### src/rtl/spi_master_burst.sv
// SPI mode-0 master with register write and N-word burst read.
//
// Ports:
//   clk_i, rst_ni          system clock, asynchronous active-low reset
//   start_i                single-cycle request, honoured only in idle
//   instr_i, addr_i        command byte and register address
//   wr_en_i, wr_data_i     write mode and its payload word
//   rd_len_i               words to read after the address when not writing
//   miso_i                 serial data from the slave
//   cs_o, sclk_o, mosi_o   SPI bus (cs active low, sclk idles low, MSB first)
//   busy_o, done_o         transaction in flight / one-cycle end pulse
//   rx_data_o, rx_valid_o  last completed read word and its update strobe
//
// Build option: define SPI_LOOPBACK_EN to sample mosi instead of miso_i (self-test).
module spi_master_burst #(
    parameter int unsigned ClkDivHalf = 1221,
    parameter int unsigned DataW      = 8,
    parameter int unsigned CntW       = 4
) (
    input  logic             clk_i,
    input  logic             rst_ni,
    input  logic             start_i,
    input  logic [7:0]       instr_i,
    input  logic [7:0]       addr_i,
    input  logic             wr_en_i,
    input  logic [DataW-1:0] wr_data_i,
    input  logic [CntW-1:0]  rd_len_i,
    input  logic             miso_i,
    output logic             cs_o,
    output logic             sclk_o,
    output logic             mosi_o,
    output logic             busy_o,
    output logic             done_o,
    output logic [DataW-1:0] rx_data_o,
    output logic             rx_valid_o
);

    localparam int unsigned DivW    = (ClkDivHalf > 2) ? $clog2(ClkDivHalf) : 1;
    localparam int unsigned TxW     = 16 + DataW;
    localparam int unsigned MaxBits = 16 + DataW * ((2 ** CntW) - 1);
    localparam int unsigned BitW    = $clog2(MaxBits + 1);
    localparam int unsigned WbitW   = (DataW > 1) ? $clog2(DataW) : 1;

    typedef enum logic [2:0] {StIdle, StSetup, StShift, StHold, StGap} state_e;

    state_e           state_q;
    logic [DivW-1:0]  div_q;
    logic [TxW-1:0]   tx_q;
    logic [BitW-1:0]  bit_q;
    logic [BitW-1:0]  frame_bits_q;
    logic [WbitW-1:0] wbit_q;
    logic [DataW-1:0] rx_sh_q;
    logic [DataW-1:0] rx_data_q;
    logic             wr_en_q;
    logic             cs_q;
    logic             sclk_q;
    logic             mosi_q;
    logic             busy_q;
    logic             done_q;
    logic             rx_valid_q;

    logic             tick;
    logic             read_phase;
    logic             miso_s;
    logic [BitW-1:0]  frame_bits_d;
    logic [DataW-1:0] rx_word;

`ifdef SPI_LOOPBACK_EN
    logic unused_miso;
    assign unused_miso = miso_i;
    assign miso_s      = mosi_q;
`else
    assign miso_s      = miso_i;
`endif

    assign tick       = (div_q == DivW'(ClkDivHalf - 1));
    // bit_q counts completed bits, so it is the index of the bit now on the wire.
    assign read_phase = !wr_en_q && (bit_q >= BitW'(16));
    assign rx_word    = {rx_sh_q[DataW-2:0], miso_s};

    always_comb begin
        frame_bits_d = BitW'(16 + DataW);
        if (!wr_en_i) begin
            frame_bits_d = BitW'(16 + DataW * rd_len_i);
        end
    end

    always_ff @(posedge clk_i or negedge rst_ni) begin
        if (!rst_ni) begin
            state_q      <= StIdle;
            div_q        <= '0;
            tx_q         <= '0;
            bit_q        <= '0;
            frame_bits_q <= '0;
            wbit_q       <= '0;
            rx_sh_q      <= '0;
            rx_data_q    <= '0;
            wr_en_q      <= 1'b0;
            cs_q         <= 1'b1;
            sclk_q       <= 1'b0;
            mosi_q       <= 1'b0;
            busy_q       <= 1'b0;
            done_q       <= 1'b0;
            rx_valid_q   <= 1'b0;
        end else begin
            done_q     <= 1'b0;
            rx_valid_q <= 1'b0;
            // Every state change happens on a tick, so the wrap also clears the
            // divider on entry to the next state.
            if (state_q == StIdle || tick) begin
                div_q <= '0;
            end else begin
                div_q <= div_q + DivW'(1);
            end

            unique case (state_q)
                StIdle: begin
                    if (start_i) begin
                        tx_q         <= {instr_i, addr_i, (wr_en_i ? wr_data_i : {DataW{1'b0}})};
                        frame_bits_q <= frame_bits_d;
                        wr_en_q      <= wr_en_i;
                        bit_q        <= '0;
                        wbit_q       <= '0;
                        cs_q         <= 1'b0;
                        mosi_q       <= instr_i[7];
                        busy_q       <= 1'b1;
                        state_q      <= StSetup;
                    end
                end
                StSetup: begin
                    if (tick) begin
                        state_q <= StShift;
                    end
                end
                StShift: begin
                    if (tick) begin
                        if (!sclk_q) begin
                            sclk_q <= 1'b1;
                            if (read_phase) begin
                                rx_sh_q <= rx_word;
                                if (wbit_q == WbitW'(DataW - 1)) begin
                                    wbit_q     <= '0;
                                    rx_data_q  <= rx_word;
                                    rx_valid_q <= 1'b1;
                                end else begin
                                    wbit_q <= wbit_q + WbitW'(1);
                                end
                            end
                        end else begin
                            sclk_q <= 1'b0;
                            bit_q  <= bit_q + BitW'(1);
                            // Zeros shift in behind the payload, so mosi is low
                            // for the whole read phase.
                            tx_q   <= tx_q << 1;
                            if (bit_q + BitW'(1) == frame_bits_q) begin
                                mosi_q  <= 1'b0;
                                state_q <= StHold;
                            end else begin
                                mosi_q <= tx_q[TxW-2];
                            end
                        end
                    end
                end
                StHold: begin
                    if (tick) begin
                        cs_q    <= 1'b1;
                        done_q  <= 1'b1;
                        state_q <= StGap;
                    end
                end
                StGap: begin
                    if (tick) begin
                        busy_q  <= 1'b0;
                        state_q <= StIdle;
                    end
                end
                default: begin
                    state_q <= StIdle;
                end
            endcase
        end
    end

    assign cs_o       = cs_q;
    assign sclk_o     = sclk_q;
    assign mosi_o     = mosi_q;
    assign busy_o     = busy_q;
    assign done_o     = done_q;
    assign rx_data_o  = rx_data_q;
    assign rx_valid_o = rx_valid_q;

endmodule

### config.mk
export PLATFORM = asap7
export DESIGN_NAME = spi_master_burst
export DESIGN_NICKNAME = d
export VERILOG_FILES = /design/src/rtl/spi_master_burst.sv
export SDC_FILE = /design/constraint.sdc
export NUM_CORES = 1
export LEC_CHECK = 0
export ABC_CLOCK_PERIOD_IN_PS = 260
export BUFFER_PORTS_ARGS = -buffer_cell BUFx2_ASAP7_75t_R
export CAP_MARGIN = 5
export CORE_AREA = 1 1 11.3 11.5
export CORNER = TC
export CTS_BUF_LIST = BUFx16f_ASAP7_75t_R
export CTS_CLUSTER_SIZE = 10
export DETAILED_ROUTE_END_ITERATION = 8
export DIE_AREA = 0 0 12.3 12.5
export PLACE_DENSITY = 0.76
export SLEW_MARGIN = 15
export SYNTH_ARGS = -nofsm -noshare
export SYNTH_HDL_FRONTEND = slang
export SYNTH_SLANG_ARGS = --single-unit
### constraint.sdc
# times in ps, capacitances in fF
create_clock -name clk_i -period 260 [get_ports clk_i]
set_input_delay 26 -clock clk_i [delete_from_list [all_inputs] [get_ports clk_i]]
set_output_delay 26 -clock clk_i [all_outputs]
set_load 3 [all_outputs]
### asap7_excerpts/config.mk
# From asap7/config.mk (excerpt)
# The design's config.mk overrides what is set with ?=.
export DONT_USE_CELLS          = *x1p*_ASAP7* *xp*_ASAP7*
export DONT_USE_CELLS          += SDF* ICG*
export PLACE_DENSITY ?= 0.60
export MIN_ROUTING_LAYER       ?= M2
export MIN_CLK_ROUTING_LAYER   ?= M4
export MAX_ROUTING_LAYER       ?= M7
### asap7_excerpts/tech.lef
# From asap7/lef/asap7_tech_1x_201209.lef (excerpt)
LAYER M2
  TYPE ROUTING ;
  DIRECTION HORIZONTAL ;
  WIDTH 0.018 ;
  PITCH 0.045 0.036 ;
END M2
LAYER M3
  TYPE ROUTING ;
  DIRECTION VERTICAL ;
  PITCH 0.036 ;
  WIDTH 0.018 ;
END M3
LAYER M4
  TYPE ROUTING ;
  DIRECTION HORIZONTAL ;
  PITCH 0.048 ;
  WIDTH 0.024 ;
END M4
LAYER M5
  TYPE ROUTING ;
  DIRECTION VERTICAL ;
  PITCH 0.048 ;
  WIDTH 0.024 ;
END M5
LAYER M6
  TYPE ROUTING ;
  DIRECTION HORIZONTAL ;
  PITCH 0.064 ;
  WIDTH 0.032 ;
END M6
LAYER M7
  TYPE ROUTING ;
  DIRECTION VERTICAL ;
  PITCH 0.064 ;
  WIDTH 0.032 ;
  TYPE ROUTING ;
  DIRECTION VERTICAL ;
END M7
# From asap7/lef/asap7sc7p5t_28_R_1x_220121a.lef (excerpt)
SITE asap7sc7p5t
  CLASS CORE ;
  SIZE 0.054 BY 0.270 ;
END asap7sc7p5t
### asap7_excerpts/setRC.tcl
# From asap7/setRC.tcl (excerpt)
# Resistance in kohm and capacitance in fF, per um of wire. Final timing uses extracted values instead.
set_layer_rc -layer M2 -resistance 4.62311E-02 -capacitance 1.84542E-01
set_layer_rc -layer M3 -resistance 3.63251E-02 -capacitance 1.53955E-01
set_layer_rc -layer M4 -resistance 2.03083E-02 -capacitance 1.89434E-01
set_layer_rc -layer M5 -resistance 1.93005E-02 -capacitance 1.71593E-01
set_layer_rc -layer M6 -resistance 1.18619E-02 -capacitance 1.76146E-01
set_layer_rc -layer M7 -resistance 1.25311E-02 -capacitance 1.47030E-01
set_wire_rc -signal -resistance 3.23151E-02 -capacitance 1.73323E-01
set_wire_rc -clock -resistance 5.13971E-02 -capacitance 1.44549E-01
### asap7_excerpts/cells.lib
/* An excerpt, not the whole library; the values are those that the flow read. It holds, for a
   selection of cell families, the type with the most instances after synthesis (run 1). Some cells
   of the worst setup path after layout (run 1) are included. Delay tables are given for some arcs
   of that path. The other tables are samples, cut to their first index points. All files have the
   units and conditions of the first. Everything else is left out. */
/* asap7/lib/NLDM/asap7sc7p5t_AO_RVT_TT_nldm_211120.lib.gz */
library (asap7sc7p5t_AO_RVT_TT_nldm_211120) {
  delay_model : table_lookup;
  capacitive_load_unit (1,ff);
  leakage_power_unit : "1pW";
  time_unit : "1ps";
  voltage_unit : "1V";
  input_threshold_pct_fall : 50;
  input_threshold_pct_rise : 50;
  nom_temperature : 25;
  nom_voltage : 0.7;
  output_threshold_pct_fall : 50;
  output_threshold_pct_rise : 50;
  slew_lower_threshold_pct_fall : 10;
  slew_lower_threshold_pct_rise : 10;
  slew_upper_threshold_pct_fall : 90;
  slew_upper_threshold_pct_rise : 90;
  operating_conditions (PVT_0P7V_25C) {
    process : 1;
    temperature : 25;
    voltage : 0.7;
  }
  cell (AO21x1_ASAP7_75t_R) {
    area : 0.08748;
    leakage_power () {
      value : 121.333;
    }
    pin (Y) {
      direction : output;
      function : "(A1 * A2) + (B)";
    }
    pin (A1) {
      direction : input;
      capacitance : 0.556025;
      rise_capacitance : 0.556025;
      fall_capacitance : 0.547479;
    }
    pin (A2) {
      direction : input;
      capacitance : 0.57002;
      rise_capacitance : 0.57002;
      fall_capacitance : 0.56961;
    }
    pin (B) {
      direction : input;
      capacitance : 0.570737;
      rise_capacitance : 0.56451;
      fall_capacitance : 0.570737;
    }
  }
}
/* asap7/lib/NLDM/asap7sc7p5t_INVBUF_RVT_TT_nldm_220122.lib.gz */
library (asap7sc7p5t_INVBUF_RVT_TT_nldm_211120) {
  lu_table_template (delay_template_7x7_x1) {
    variable_1 : input_net_transition;
    variable_2 : total_output_net_capacitance;
  }
  cell (BUFx3_ASAP7_75t_R) {
    area : 0.08748;
    pin (Y) {
      direction : output;
      function : "A";
      timing () {
        related_pin : "A";
        timing_sense : positive_unate;
        timing_type : combinational;
        cell_fall (delay_template_7x7_x1) {
          index_1 ("5, 10, 20, 40, 80, 160, 320");
          index_2 ("1.44, 2.88, 5.76, 11.52, 23.04, 46.08, 92.16");
          values ( \
            "16.6395, 18.8667, 22.6254, 29.2754, 41.9648, 67.0208, 116.975", \
            "18.3329, 20.5664, 24.3236, 30.9962, 43.6936, 68.7655, 118.733", \
            "22.0225, 24.2364, 27.9728, 34.4761, 47.1618, 72.2073, 122.171", \
            "28.2286, 30.5576, 34.4179, 41.1153, 53.6814, 78.6843, 128.637", \
            "36.802, 39.3076, 43.3931, 50.3196, 63.009, 88.0221, 137.98", \
            "48.5232, 51.374, 55.7983, 62.9923, 75.8811, 100.929, 150.946", \
            "64.3952, 67.6884, 72.6856, 80.5673, 93.6845, 118.575, 168.232" \
          );
        }
      }
    }
    pin (A) {
      direction : input;
      capacitance : 0.62959;
      rise_capacitance : 0.62959;
      fall_capacitance : 0.629566;
    }
  }
  cell (INVx1_ASAP7_75t_R) {
    area : 0.04374;
    leakage_power () {
      value : 51.1588;
    }
    pin (Y) {
      direction : output;
      function : "!A";
    }
    pin (A) {
      direction : input;
      capacitance : 0.619928;
      rise_capacitance : 0.619928;
      fall_capacitance : 0.619647;
    }
  }
}
/* asap7/lib/NLDM/asap7sc7p5t_SEQ_RVT_TT_nldm_220123.lib */
library (asap7sc7p5t_SEQ_RVT_TT_nldm_220123) {
  power_lut_template (passive_power_template_7x1) {
    variable_1 : input_transition_time;
  }
  cell (DFFASRHQNx1_ASAP7_75t_R) {
    area : 0.37908;
    leakage_power () {
      value : 288.555;
    }
    pin (QN) {
      direction : output;
      function : "IQN";
    }
    pin (CLK) {
      direction : input;
      capacitance : 0.462899;
      rise_capacitance : 0.462899;
      fall_capacitance : 0.461096;
      internal_power () {
        when : "(!D * !RESETN * !SETN * !QN)";
        rise_power (passive_power_template_7x1) {
          index_1 ("5, 10, 20");
          values ( \
            "0.267014, 0.264108, 0.259228" \
          );
        }
      }
    }
    pin (D) {
      direction : input;
      capacitance : 0.561679;
      rise_capacitance : 0.561679;
      fall_capacitance : 0.558755;
    }
    pin (RESETN) {
      direction : input;
      capacitance : 0.73979;
      rise_capacitance : 0.73979;
      fall_capacitance : 0.737324;
    }
    pin (SETN) {
      direction : input;
      capacitance : 1.07945;
      rise_capacitance : 1.07724;
      fall_capacitance : 1.07945;
    }
    ff (IQN,IQNN) {
      clear : "!SETN";
      clocked_on : "CLK";
      next_state : "!D";
      preset : "!RESETN";
    }
  }
}
/* asap7/lib/NLDM/asap7sc7p5t_SIMPLE_RVT_TT_nldm_211120.lib.gz */
library (asap7sc7p5t_SIMPLE_RVT_TT_nldm_211120) {
  lu_table_template (delay_template_7x7_x1) {
    variable_1 : input_net_transition;
    variable_2 : total_output_net_capacitance;
  }
  cell (OR3x1_ASAP7_75t_R) {
    area : 0.08748;
    pin (Y) {
      direction : output;
      function : "(A) + (B) + (C)";
      timing () {
        related_pin : "A";
        timing_sense : positive_unate;
        timing_type : combinational;
        cell_fall (delay_template_7x7_x1) {
          index_1 ("5, 10, 20, 40, 80, 160, 320");
          index_2 ("0.72, 1.44, 2.88, 5.76, 11.52, 23.04, 46.08");
          values ( \
            "25.7458, 29.3404, 35.2803, 45.5561, 64.7056, 102.143, 176.808", \
            "26.7856, 30.3813, 36.3023, 46.604, 65.7187, 103.179, 177.828", \
            "29.6559, 33.2429, 39.1567, 49.4658, 68.614, 106.062, 180.722", \
            "35.1281, 38.7962, 44.7739, 55.0552, 74.2353, 111.694, 186.353", \
            "43.2963, 47.0516, 53.1983, 63.8639, 83.2008, 120.714, 195.362", \
            "55.0486, 59.0514, 65.3853, 75.8466, 95.5756, 133.269, 208.129", \
            "72.1277, 76.5694, 83.3569, 94.335, 113.851, 151.605, 226.904" \
          );
        }
      }
    }
    pin (A) {
      direction : input;
      capacitance : 0.591509;
      rise_capacitance : 0.591509;
      fall_capacitance : 0.589412;
    }
    pin (B) {
      direction : input;
      capacitance : 0.553062;
      rise_capacitance : 0.541743;
      fall_capacitance : 0.553062;
    }
    pin (C) {
      direction : input;
      capacitance : 0.553348;
      rise_capacitance : 0.540973;
      fall_capacitance : 0.553348;
    }
  }
}
# The excerpt's cells in the synthesized netlist (run 1)
[synth_cell_usage]
columns = ["cell_type", "count", "total_area_um2"]
rows = [
  ["DFFASRHQNx1", 75, 28.431],
  ["INVx1", 61, 2.668],
  ["AO21x1", 42, 3.674],
  ["OR3x1", 13, 1.137],
  ["BUFx3", 1, 0.087],
  ["types not in the excerpt (26)", 177, 18.531],
  ["total", 369, 54.529],
]

# Worst setup path after layout (run 1), arc by arc
# With extracted wires. A load is pins plus wire; the timer also models wire resistance, so a delay can differ from the table's value at that load.
[layout_launch]
path_kind = "reg-to-reg"
launch_clk_at_ps = 47.7
[layout_arcs]
columns = ["cell_type", "pins", "edges", "wire_delay_in_ps", "in_slew_ps", "load_fF", "cell_delay_ps"]
rows = [
  ["DFFASRHQNx1", "CLK to QN", "rise to fall", 0.0, 9.7, 2.77, 68.0],
  ["BUFx3", "A to Y", "fall to fall", 0.2, 37.8, 1.58, 27.7],
  ["OR5x1", "A to Y", "fall to fall", 0.1, 9.3, 1.66, 43.1],
  ["OR3x1", "A to Y", "fall to fall", 0.2, 23.4, 1.60, 34.8],
  ["OR3x1", "A to Y", "fall to fall", 0.2, 18.3, 1.37, 32.3],
  ["OR2x2", "B to Y", "fall to fall", 0.1, 16.5, 2.14, 27.8],
  ["XNOR2x1", "B to Y", "fall to rise", 0.1, 13.8, 1.07, 13.9],
  ["AND2x4", "B to Y", "rise to rise", 0.1, 17.5, 0.60, 19.7],
]
[layout_capture]
arrival_ps = 316.0
required_time_ps = 289.8
setup_slack_ps = -26.3

==> impl_metrics.py, run 1 <==
metrics = {
    "status": {
        "outcome": "complete, but fails checks",
        "violations": "negative setup slack",
    },
    "floorplan": {
        "die_area_um2": 154,
        "die_h_um": 12.5,
        "rows": 38,
        "io_pins": 47,
        "initial_core_util_pct": 51.8,
        "core_um2": 105,
        "die_w_um": 12.3,
    },
    "drt": {
        "wirelength_um": 1130,
        "vias": 4231,
        "wire_per_inst_um": 1.74,
        "drtIter0Drc": 79,
        "viasPerCell": 6.51,
        "ant_nets": 0,
        "drtPass1Iterations": 4,
        "drc": 0,
    },
    "job": {
        "maxCapViolations": 0,
    },
    "sta": {
        "skew_ps": 4.83,
        "slew_headroom_pct": 59.8,
        "tightest_slew_ps": 129,
        "tns_ps": -528,
        "fmax_ghz": 3.49,
        "timing.final.crit_share_pct": 110,
        "timing.final.max_slew_violations": 0,
        "setup-violations-final": 44,
        "setup_slack_ps": -26.3,
        "hold_viol_final": 0,
        "fin_crit_ps": 286,
        "rsz0062_at_grt": "yes",
    },
    "yosys": {
        "synth_top_cell_by_area": "DFFASRHQNx1",
        "ys_ff_latch": 75,
        "synthCells": 369,
        "ys_warn_count": 1,
        "syn_area_um2": 54.5,
        "synth_top_cells_by_area": "DFFASRHQNx1, AO21x1, AO32x1",
        "syn-mean-instance-area_um2": 0.148,
        "yosysSeqAreaShare_pct": 52.1,
        "synth_top_cell_area_share_pct": 52.1,
        "synth_cell_types": 31,
    },
    "layout": {
        "utilization_pct": 71.3,
        "num_antenna_cells": 0,
        "drive_above_1_share_pct": 33.8,
        "areaGrowthSynthToFinish_pct": 37.6,
        "layout.cells.non_filler": 650,
        "nNetsFinal": 602,
        "num-fill-cells": 511,
    },
    "power_and_ir_drop": {
        "p_leak_nw": 65.7,
        "power_w": 0.00117,
        "combPwrFrac_pct": 33.0,
        "swShare_pct": 31.2,
        "seqPwrFrac_pct": 34.3,
        "p_sw_w": 0.000364,
        "ir_drop_mv": 6.09,
        "p_int_w": 0.000803,
        "pwr-share-clk_pct": 32.7,
        "powerDensity_nw_per_um2": 15600,
    },
    "setup_path": {
        "path_cells": "BUFx3, OR5x1, OR3x1, OR3x1, OR2x2, XNOR2x1, AND2x4",
        "critPathTopFamily": "simple AND/OR/NAND/NOR gates",
        "cp.required_ps": 290,
        "cp-start-kind": "flop",
        "cpMostUsedCell": "OR3x1",
        "r2r_slack_ps": -26,
        "crit_fanout": 3,
        "crit_arrival_ps": 316,
        "crit_buf_inv": 1,
        "end_kind": "flop",
        "slowest_stage": "DFFASRHQNx1",
        "slowest_delay_ps": 68,
        "crit_type": "reg -> reg",
    },
    "global_route": {
        "grt_max_degree": 28,
        "grt_usage_pct": 9.49,
        "grt_pass1_wl_um": 1860,
        "first_global_vias": 4013,
        "grt-ovfl-total": 0,
    },
    "clocking": {
        "cts_buffers": 9,
        "clk_pin_slew_worst_paths_ps": 10,
        "cts_root_buf": "BUFx16f",
        "cts_tree": "built",
        "clockBufferDepth": 2,
        "clkSinkCount": 75,
        "cts_max_level": 3,
        "clk_latency_ps": 49,
    },
    "place": {
        "dp_hpwl_um": 800,
        "dp.cells": 613,
        "gp_congestion": 0.540,
        "io_buffers": 46,
    },
    "worst_hold_path": {
        "hp-class": "in -> reg",
    },
}
==> layout make-up <==
cell class	count	area [um2]	area share (%)
multi-input cells	219	23.6	31.5
flip-flops and latches	75	28.4	37.9
inverters	61	2.67	3.56
tie cells	75	3.28	4.37
clock inverters	7	0.350	0.466
well taps	76	2.22	2.95
clock buffers	9	2.89	3.85
repair buffers	128	11.6	15.4
==> cells in the final DEF, fill, tap and decap left out, drive strengths merged <==
| cell type | synthesis | routed |
|---|---|---|
| AND5 | 3 | 3 |
| AO32 | 23 | 23 |
| AND3 | 27 | 27 |
| AND2 | 20 | 20 |
| AOI211 | 1 | 1 |
| NAND2 | 16 | 16 |
| AOI21 | 14 | 14 |
| BUF | 14 | 137 |
| AND4 | 4 | 4 |
| OR3 | 13 | 14 |
| TIEHI | 1 | 75 |
| XOR2 | 2 | 2 |
| OA21 | 4 | 4 |
| OR2 | 5 | 5 |
| AO21 | 42 | 42 |
| OAI21 | 8 | 8 |
| NOR3 | 1 | 1 |
| INV | 61 | 68 |
| OA211 | 3 | 3 |
| OR4 | 5 | 5 |
| NAND3 | 1 | 1 |
| DFFASRHQN | 75 | 75 |
| AO221 | 1 | 1 |
| OR5 | 2 | 2 |
| NOR2 | 11 | 11 |
| XNOR2 | 12 | 12 |
==> worst reg2reg max path: stages (launching register included) <==
cell,delay (ps)
DFFASRHQNx1,68
BUFx3,28
OR5x1,43
OR3x1,35
OR3x1,33
OR2x2,28
XNOR2x1,14
AND2x4,20
==> synth_stat cells (all sizes together) <==
| master | instances |
|---|---|
| AND2 | 20 |
| AND3 | 27 |
| AND4 | 4 |
| AND5 | 3 |
| AO21 | 42 |
| AO221 | 1 |
| AO32 | 23 |
| AOI21 | 14 |
| AOI211 | 1 |
| BUF | 14 |
| DFFASRHQN | 75 |
| INV | 61 |
| NAND2 | 16 |
| NAND3 | 1 |
| NOR2 | 11 |
| NOR3 | 1 |
| OA21 | 4 |
| OA211 | 3 |
| OAI21 | 8 |
| OR2 | 5 |
| OR3 | 13 |
| OR4 | 5 |
| OR5 | 2 |
| TIEHI | 1 |
| XNOR2 | 12 |
| XOR2 | 2 |
==> stage by stage <==
| step | hold WS [ps] | setup WS, ps | cell area (um2) |
|---|---|---|---|
| detailed placement | 49.7 | -25.9 | 68.3 |
| global placement | 49.5 | -20.1 | 68.3 |
| CTS | 4.90 | -24.8 | 73.9 |
| global route | 3.99 | -33.5 | 75.0 |
| floorplan | -0.668 | -29.9 | 58.1 |
| finish | 4.56 | -26.3 | 75.0 |
==> power by group through the flow <==
stage	Clock [W]	Combinational, W	Sequential [W]
floorplan	0	0.000250	0.000402
global placement	0	0.000322	0.000402
detailed placement	0	0.000328	0.000404
CTS	0.000383	0.000373	0.000400
global route	0.000394	0.000402	0.000404
finish	0.000382	0.000385	0.000401
==> flip-flops by register name, summed over array words and instances (netlist names), 3 cells and up <==
name,cells
wbit_q,3
rx_data_o,8
div_q,11
rx_sh_q,7
state_q,3
frame_bits_q,5
bit_q,8
tx_q,23
==> timing repair <==
item	4_1_cts	5_1_grt
endpoints found under the setup margin	51	54
hold buffers	1	0
cloned	3	0
pin swaps	28	11
setup buffers	13	7
resized for setup	20	13
hold endpoints to repair	5	0
==> layer usage <==
layer / routed length (um) / vias to the layer above / track usage, % / share of wire (%)
M7: 0 / - / 0 / 0
M6: 0 / 0 / 0 / 0
M2: 385 / 2319 / 21.7 / 34
M5: 35 / 0 / 3.22 / 3.1
M1: - / 1577 / - / -
M4: 136 / 40 / 2.98 / 12
M3: 572 / 295 / 18.7 / 51
==> cell families (layout without fill, tap and decap cells) <==
| kind of cell | after synthesis | in the layout | synth area share, % |
|---|---|---|---|
| flops | 75 | 75 | 52.1 |
| buf+inv | 75 | 205 | 6.79 |
| xor+xnor | 14 | 14 | 4.22 |
| other cells | 1 | 75 | 0.0802 |
| compound gates | 96 | 96 | 18.3 |
| simple gates | 108 | 109 | 18.4 |
==> final timing paths <==
kind                       cells after the start                    from                       end
max reg2reg                                    7      div_q[4]$_DFF_PN0_       div_q[10]$_DFF_PN0_
min reg2reg                                    1  rx_sh_q[6]$_DFFE_PN0P_  rx_data_o[7]$_DFFE_PN0P_
min                                            2                  miso_i    rx_sh_q[0]$_DFFE_PN0P_
max in group asynchronous                      3                  rst_ni  rx_data_o[7]$_DFFE_PN0P_
min in group asynchronous                      2                  rst_ni      tx_q[12]$_DFFE_PN0P_
max                                            7      div_q[4]$_DFF_PN0_       div_q[10]$_DFF_PN0_
(Power assumes the default switching activity.)
==> run 2: changes to the inputs <==
--- a/config.mk
+++ b/config.mk
@@ -5,15 +5,16 @@
 export SDC_FILE = /design/constraint.sdc
 export NUM_CORES = 1
 export LEC_CHECK = 0
+export ABC_AREA = 1
 export ABC_CLOCK_PERIOD_IN_PS = 260
 export BUFFER_PORTS_ARGS = -buffer_cell BUFx2_ASAP7_75t_R
 export CAP_MARGIN = 5
-export CORE_AREA = 1 1 11.3 11.5
+export CORE_AREA = 1 1 11.8 12
 export CORNER = TC
 export CTS_BUF_LIST = BUFx16f_ASAP7_75t_R
 export CTS_CLUSTER_SIZE = 10
 export DETAILED_ROUTE_END_ITERATION = 8
-export DIE_AREA = 0 0 12.3 12.5
+export DIE_AREA = 0 0 12.8 13
 export PLACE_DENSITY = 0.76
 export SLEW_MARGIN = 15
 export SYNTH_ARGS = -nofsm -noshare
==> impl_metrics.py, run 2 <==
metrics = {
    "status": {
        "outcome": "complete, but fails checks",
        "violations": "negative setup slack",
    },
    "drt": {
        "wl_m4_um": 108,
        "drc": 0,
        "wirelength_um": 1140,
        "wire_per_inst_um": 1.54,
        "vias": 4473,
        "viasPerCell": 6.05,
        "drtIter0Drc": 83,
        "m3WireLength_um": 572,
        "m2_length_um": 423,
        "highest_layer": "M5",
        "drtPass1Iterations": 4,
        "ant_nets": 0,
    },
    "setup_path": {
        "slowest_stage": "DFFASRHQNx1",
        "end_kind": "flop",
        "crit_type": "reg -> reg",
        "cp.required_ps": 286,
        "crit_fanout": 5,
        "path_cells": "INVx1, OR4x1, OR3x2, NOR2x2, NAND2x2, BUFx6f, OA21x2, OAI21x1",
        "r2r_slack_ps": -21,
        "crit_arrival_ps": 307,
        "cp-start-kind": "flop",
        "slowest_delay_ps": 61,
    },
    "clocking": {
        "clockBufferDepth": 2,
        "cts_max_level": 3,
        "cts_buffers": 9,
        "clk_pin_slew_worst_paths_ps": 12,
        "cts_tree": "built",
        "clkSinkCount": 75,
        "clk_latency_ps": 48,
        "cts_root_buf": "BUFx16f",
    },
    "worst_hold_path": {
        "hp-class": "in -> reg",
    },
    "layout": {
        "layout.cells.non_filler": 739,
        "largest_reg_flops": 23,
        "mostFrequentLayoutCells": "DFFASRHQNx1, TIEHIx1, INVx1, NAND2x1, BUFx3",
        "top_regs": "tx_q x23, div_q x11",
        "areaGrowthSynthToFinish_pct": 37.2,
        "regMostFlops": "tx_q",
        "nNetsFinal": 688,
        "num-fill-cells": 573,
        "drive_above_1_share_pct": 35.2,
        "num_antenna_cells": 0,
    },
    "sta": {
        "skew_ps": 3.76,
        "tightest_slew_ps": 108,
        "tns_ps": -814,
        "setup-violations-final": 52,
        "timing.final.crit_share_pct": 108,
        "setup_slack_ps": -21.2,
        "slew_headroom_pct": 66.2,
        "hold_viol_final": 0,
        "fin_crit_ps": 281,
        "rsz0062_at_grt": "yes",
        "fmax_ghz": 3.56,
        "timing.final.max_slew_violations": 0,
        "whs_ps": 1.12,
    },
    "yosys": {
        "synth_top_cell_by_area": "DFFASRHQNx1",
        "synthCells": 432,
        "syn_area_um2": 60.4,
        "ys_warn_count": 1,
        "ys_ff_latch": 75,
        "synth_ff_type": "DFFASRHQNx1",
        "synth_commonest_cells": "INVx1, NAND2x1, DFFASRHQNx1, OAI21x1, NOR2x1",
        "synth_top_cell_area_share_pct": 47.1,
        "synth_top_cells_by_area": "DFFASRHQNx1, NAND2x1, OAI21x1",
        "synth_cell_types": 31,
        "yosys.cell_count.top_type": "INVx1",
        "yosysSeqAreaShare_pct": 47.1,
        "syn-mean-instance-area_um2": 0.140,
        "async_reset_ff_share_pct": 100,
    },
    "global_route": {
        "first_global_vias": 4366,
        "grt-ovfl-total": 0,
        "grt_max_degree": 33,
        "grt_usage_pct": 8.91,
        "grt_pass1_wl_um": 1940,
    },
    "place": {
        "gp_congestion": 0.560,
        "dp_hpwl_um": 854,
        "dp.cells": 694,
        "dp_slack_ps": -26.2,
        "io_buffers": 46,
    },
    "floorplan": {
        "core_um2": 116,
        "die_area_um2": 166,
        "initial_core_util_pct": 52.0,
        "die_w_um": 12.8,
        "io_pins": 47,
        "die_h_um": 13,
        "rows": 40,
    },
    "power_and_ir_drop": {
        "powerDensity_nw_per_um2": 7830,
        "ir_drop_mv": 6.46,
        "power_w": 0.000649,
        "p_leak_nw": 82.9,
    },
    "job": {
        "maxCapViolations": 0,
    },
}
run 2: changes by cell type after synthesis, sizes merged, moves of 10 or more:
cell | previous run | this run
NAND2 | 16 | 81
OAI21 | 8 | 32
AOI22 | 0 | 16
XNOR2 | 12 | 0
NOR2 | 11 | 30
AO21 | 42 | 12
AND2 | 20 | 10
AO32 | 23 | 3
INV | 61 | 82
OA21 | 4 | 18
run 2: path summary, 6_finish.rpt:
| path | from | endpoint | depth (start not counted) |
|---|---|---|---|
| hold reg to reg | rx_sh_q[5]$_DFFE_PN0P_ | rx_data_o[6]$_DFFE_PN0P_ | 1 |
| setup / recovery | div_q[9]$_DFF_PN0_ | tx_q[7]$_DFFE_PN0P_ | 8 |
| hold / removal | addr_i[6] | tx_q[14]$_DFFE_PN0P_ | 3 |
| max in group asynchronous | rst_ni | rx_sh_q[3]$_DFFE_PN0P_ | 3 |
| min in group asynchronous | rst_ni | tx_q[10]$_DFFE_PN0P_ | 2 |
| setup reg to reg | div_q[9]$_DFF_PN0_ | tx_q[7]$_DFFE_PN0P_ | 8 |
run 2: layout make-up:
type	instances	area, um2	area share, %
Tie cell	75	3.28	3.96
Timing Repair Buffer	143	12.8	15.5
Tap cell	80	2.33	2.82
Sequential cell	75	28.4	34.3
Clock inverter	6	0.510	0.616
Clock buffer	9	2.89	3.48
Multi-Input combinational cell	268	28.7	34.6
Inverter	82	3.82	4.61
Timing Repair inverter	1	0.0729	0.0880
run 2: worst max-delay path, delay by kind of cell, from the launching register on:
family / cells / cell delay [ps]
AND/OR/NAND/NOR: 4 / 125
flip-flops: 1 / 61
buffers and inverters: 2 / 37
AO/OA/AOI/OAI: 2 / 33
run 2: cell families (layout without fill, tap and decap cells):
logic type | count (synthesis) | count (layout) | synth area share, %
AO/OA/AOI/OAI | 100 | 100 | 19.3
XOR/XNOR | 4 | 4 | 1.06
buffers and inverters | 89 | 241 | 7.27
flip-flops | 75 | 75 | 47.1
other | 1 | 75 | 0.0724
AND/OR/NAND/NOR | 163 | 164 | 25.2
run 2: routing by layer:
metal  track usage, %  vias up
M4               2.30       27
M7                  0        -
M2               20.6     2463
M5               2.74        0
M6                  0        0
M1                  -     1753
M3               18.1      230
run 2: where the power goes:
group	leakage (nW)	switching (W)	internal [W]
Combinational	65.8	0.0000205	0.0000107
Clock	5.19	0.000155	0.000248
Sequential	11.9	0	0.000215
run 2: stage by stage:
stage / util [%] / instance area, um2
floorplan: - / 64.1
global placement: 65.2 / 75.7
detailed placement: 65.2 / 75.7
CTS: 70.5 / 81.8
global route: 71.4 / 82.9
finish: 71.4 / 82.9
run 2: repair_timing:
item	in CTS	in global routing
gates cloned	3	0
hold buffers	13	0
gates resized for setup	17	18
setup buffers	9	6
pin swaps	14	19
endpoints found under the hold margin	31	0
setup endpoints to repair	51	64
==> run 3: changes to the inputs <==
--- a/config.mk
+++ b/config.mk
@@ -16,6 +16,7 @@
 export DETAILED_ROUTE_END_ITERATION = 8
 export DIE_AREA = 0 0 12.8 13
 export PLACE_DENSITY = 0.76
+export SKIP_LAST_GASP = 1
 export SLEW_MARGIN = 15
 export SYNTH_ARGS = -nofsm -noshare
 export SYNTH_HDL_FRONTEND = slang
==> impl_metrics.py, run 3 (same netlist as run 2, synthesis figures left out) <==
metrics = {
    "status": {
        "outcome": "complete, but fails checks",
        "violations": "negative setup slack",
    },
    "drt": {
        "vias": 4515,
        "drtIter0Drc": 79,
        "wirelength_um": 1150,
        "viasPerCell": 6.11,
        "drc": 0,
        "drtPass1Iterations": 3,
        "ant_nets": 0,
        "wire_per_inst_um": 1.55,
    },
    "sta": {
        "skew_ps": 3.72,
        "tightest_slew_ps": 109,
        "fin_crit_ps": 280,
        "setup_slack_ps": -20.2,
        "hold_viol_final": 0,
        "timing.final.crit_share_pct": 108,
        "fmax_ghz": 3.57,
        "setup-violations-final": 52,
        "slew_headroom_pct": 65.9,
        "timing.final.max_slew_violations": 0,
        "rsz0062_at_grt": "yes",
    },
    "setup_path": {
        "crit_arrival_ps": 306,
        "crit_fanout": 5,
        "r2r_cells": 8,
        "worstReg2RegEnd": "tx_q[7]$_DFFE_PN0P_",
        "cp.required_ps": 286,
        "r2r_slack_ps": -20,
        "end_kind": "flop",
        "cp-start-kind": "flop",
        "crit_type": "reg -> reg",
        "reg2reg_from": "div_q[3]$_DFF_PN0_",
    },
    "layout": {
        "drive_above_1_share_pct": 35.2,
        "top_regs": "tx_q x23, div_q x11",
        "areaGrowthSynthToFinish_pct": 37.2,
        "nNetsFinal": 688,
        "mostFrequentLayoutCells": "DFFASRHQNx1, TIEHIx1, INVx1, NAND2x1, BUFx3",
        "num-fill-cells": 573,
        "utilization_pct": 71.4,
        "largest_reg_flops": 23,
        "layout.cells.non_filler": 739,
        "num_antenna_cells": 0,
        "multi_input_area_um2": 28.7,
        "regMostFlops": "tx_q",
        "seqCellArea_um2": 28.4,
    },
    "worst_hold_path": {
        "hp-class": "in -> reg",
        "worstHoldEndpoint": "tx_q[14]$_DFFE_PN0P_",
        "hold_path_depth": 3,
        "hp-start": "addr_i[6]",
    },
    "floorplan": {
        "core_um2": 116,
        "io_pins": 47,
        "die_w_um": 12.8,
        "die_h_um": 13,
        "rows": 40,
        "initial_core_util_pct": 52.0,
        "die_area_um2": 166,
    },
    "job": {
        "maxCapViolations": 0,
    },
    "clocking": {
        "cts_root_buf": "BUFx16f",
        "cts_buffers": 9,
        "clockBufferDepth": 2,
        "clkSinkCount": 75,
        "clk_pin_slew_worst_paths_ps": 12,
        "clk_latency_ps": 48,
        "cts_tree": "built",
        "cts_max_level": 3,
    },
    "place": {
        "io_buffers": 46,
        "dp_slack_ps": -26.2,
        "dp_hpwl_um": 854,
        "dp.cells": 694,
        "gp_congestion": 0.560,
    },
    "global_route": {
        "gr-max-usage-layer": "M2",
        "use_m4_pct": 2.30,
        "use_m3_pct": 18.2,
        "grt_use_m2_pct": 20.5,
        "grt_pass1_wl_um": 1940,
        "grt-ovfl-total": 0,
        "first_global_vias": 4373,
        "grt_max_degree": 33,
        "grt_usage_pct": 8.93,
    },
    "power_and_ir_drop": {
        "powerDensity_nw_per_um2": 7830,
        "p_leak_nw": 82.9,
        "power_w": 0.000649,
        "ir_drop_mv": 6.41,
    },
}
## run 3: cell counts in the layout (fill, tap and decap cells not counted)
No cell type changed its count.
## run 3: per-layer routing
metal | part of all wire [%] | wire length, um
M2 | 38 | 434
M3 | 50 | 574
M4 | 8.8 | 101
M5 | 3.3 | 38
M6 | 0 | 0
M7 | 0 | 0
## run 3: critical path, stage by stage, from the launching register on
cell	delay, ps
DFFASRHQNx1	58
INVx1	15
OR4x1	43
OR3x2	40
NOR2x2	20
NAND2x2	22
BUFx6f	27
OA21x2	25
OAI21x1	8
## run 3: report_power, final
group	total (W)	switching [W]	internal (W)	leakage, nW
sequential	0.000215	0	0.000215	11.9
combinational	0.0000313	0.0000205	0.0000107	65.7
clock	0.000402	0.000154	0.000248	5.19
## run 3: worst max-delay path by stage
stage                                      start                endpoint  slack, ps  cells past startpoint
final                         div_q[3]$_DFF_PN0_     tx_q[7]$_DFFE_PN0P_        -20                      8
after global routing        bit_q[3]$_DFFE_PN0P_  state_q[2]$_DFFE_PN0P_        -30                     11
after CTS                   bit_q[0]$_DFFE_PN0P_      mosi_o$_DFFE_PN0P_        -18                     10
after detailed placement    bit_q[1]$_DFFE_PN0P_      mosi_o$_DFFE_PN0P_        -26                     10
after global placement      bit_q[1]$_DFFE_PN0P_      mosi_o$_DFFE_PN0P_        -21                     10
after floorplan           state_q[2]$_DFFE_PN0P_    tx_q[10]$_DFFE_PN0P_        -41                      8
## run 3: metrics by stage
step	instance area, um2	TNS, ps	hold slack (ps)
after floorplan	64.1	-1382	-0.668
after global placement	75.7	-626	41.3
after detailed placement	75.7	-755	42.6
after CTS	81.6	-631	0.0727
after global routing	82.9	-1169	0.240
final	82.9	-789	1.02
## run 3: layout make-up
| cell class | instances | share of cell area, % |
|---|---|---|
| Timing Repair Buffer | 143 | 15.5 |
| Timing Repair inverter | 1 | 0.0880 |
| Tie cell | 75 | 3.96 |
| Tap cell | 80 | 2.82 |
| Clock buffer | 9 | 3.48 |
| Clock inverter | 6 | 0.616 |
| Sequential cell | 75 | 34.3 |
| Inverter | 82 | 4.61 |
| Multi-Input combinational cell | 268 | 34.6 |
## run 3: repair_timing
| action | 4_1_cts | 5_1_grt |
|---|---|---|
| setup buffers | 9 | 5 |
| resized for setup | 16 | 19 |
| pin swaps | 13 | 12 |
| cloned | 3 | 0 |
| hold buffers | 13 | 0 |
| hold endpoints to repair | 31 | 0 |
| endpoints found under the setup margin | 51 | 64 |
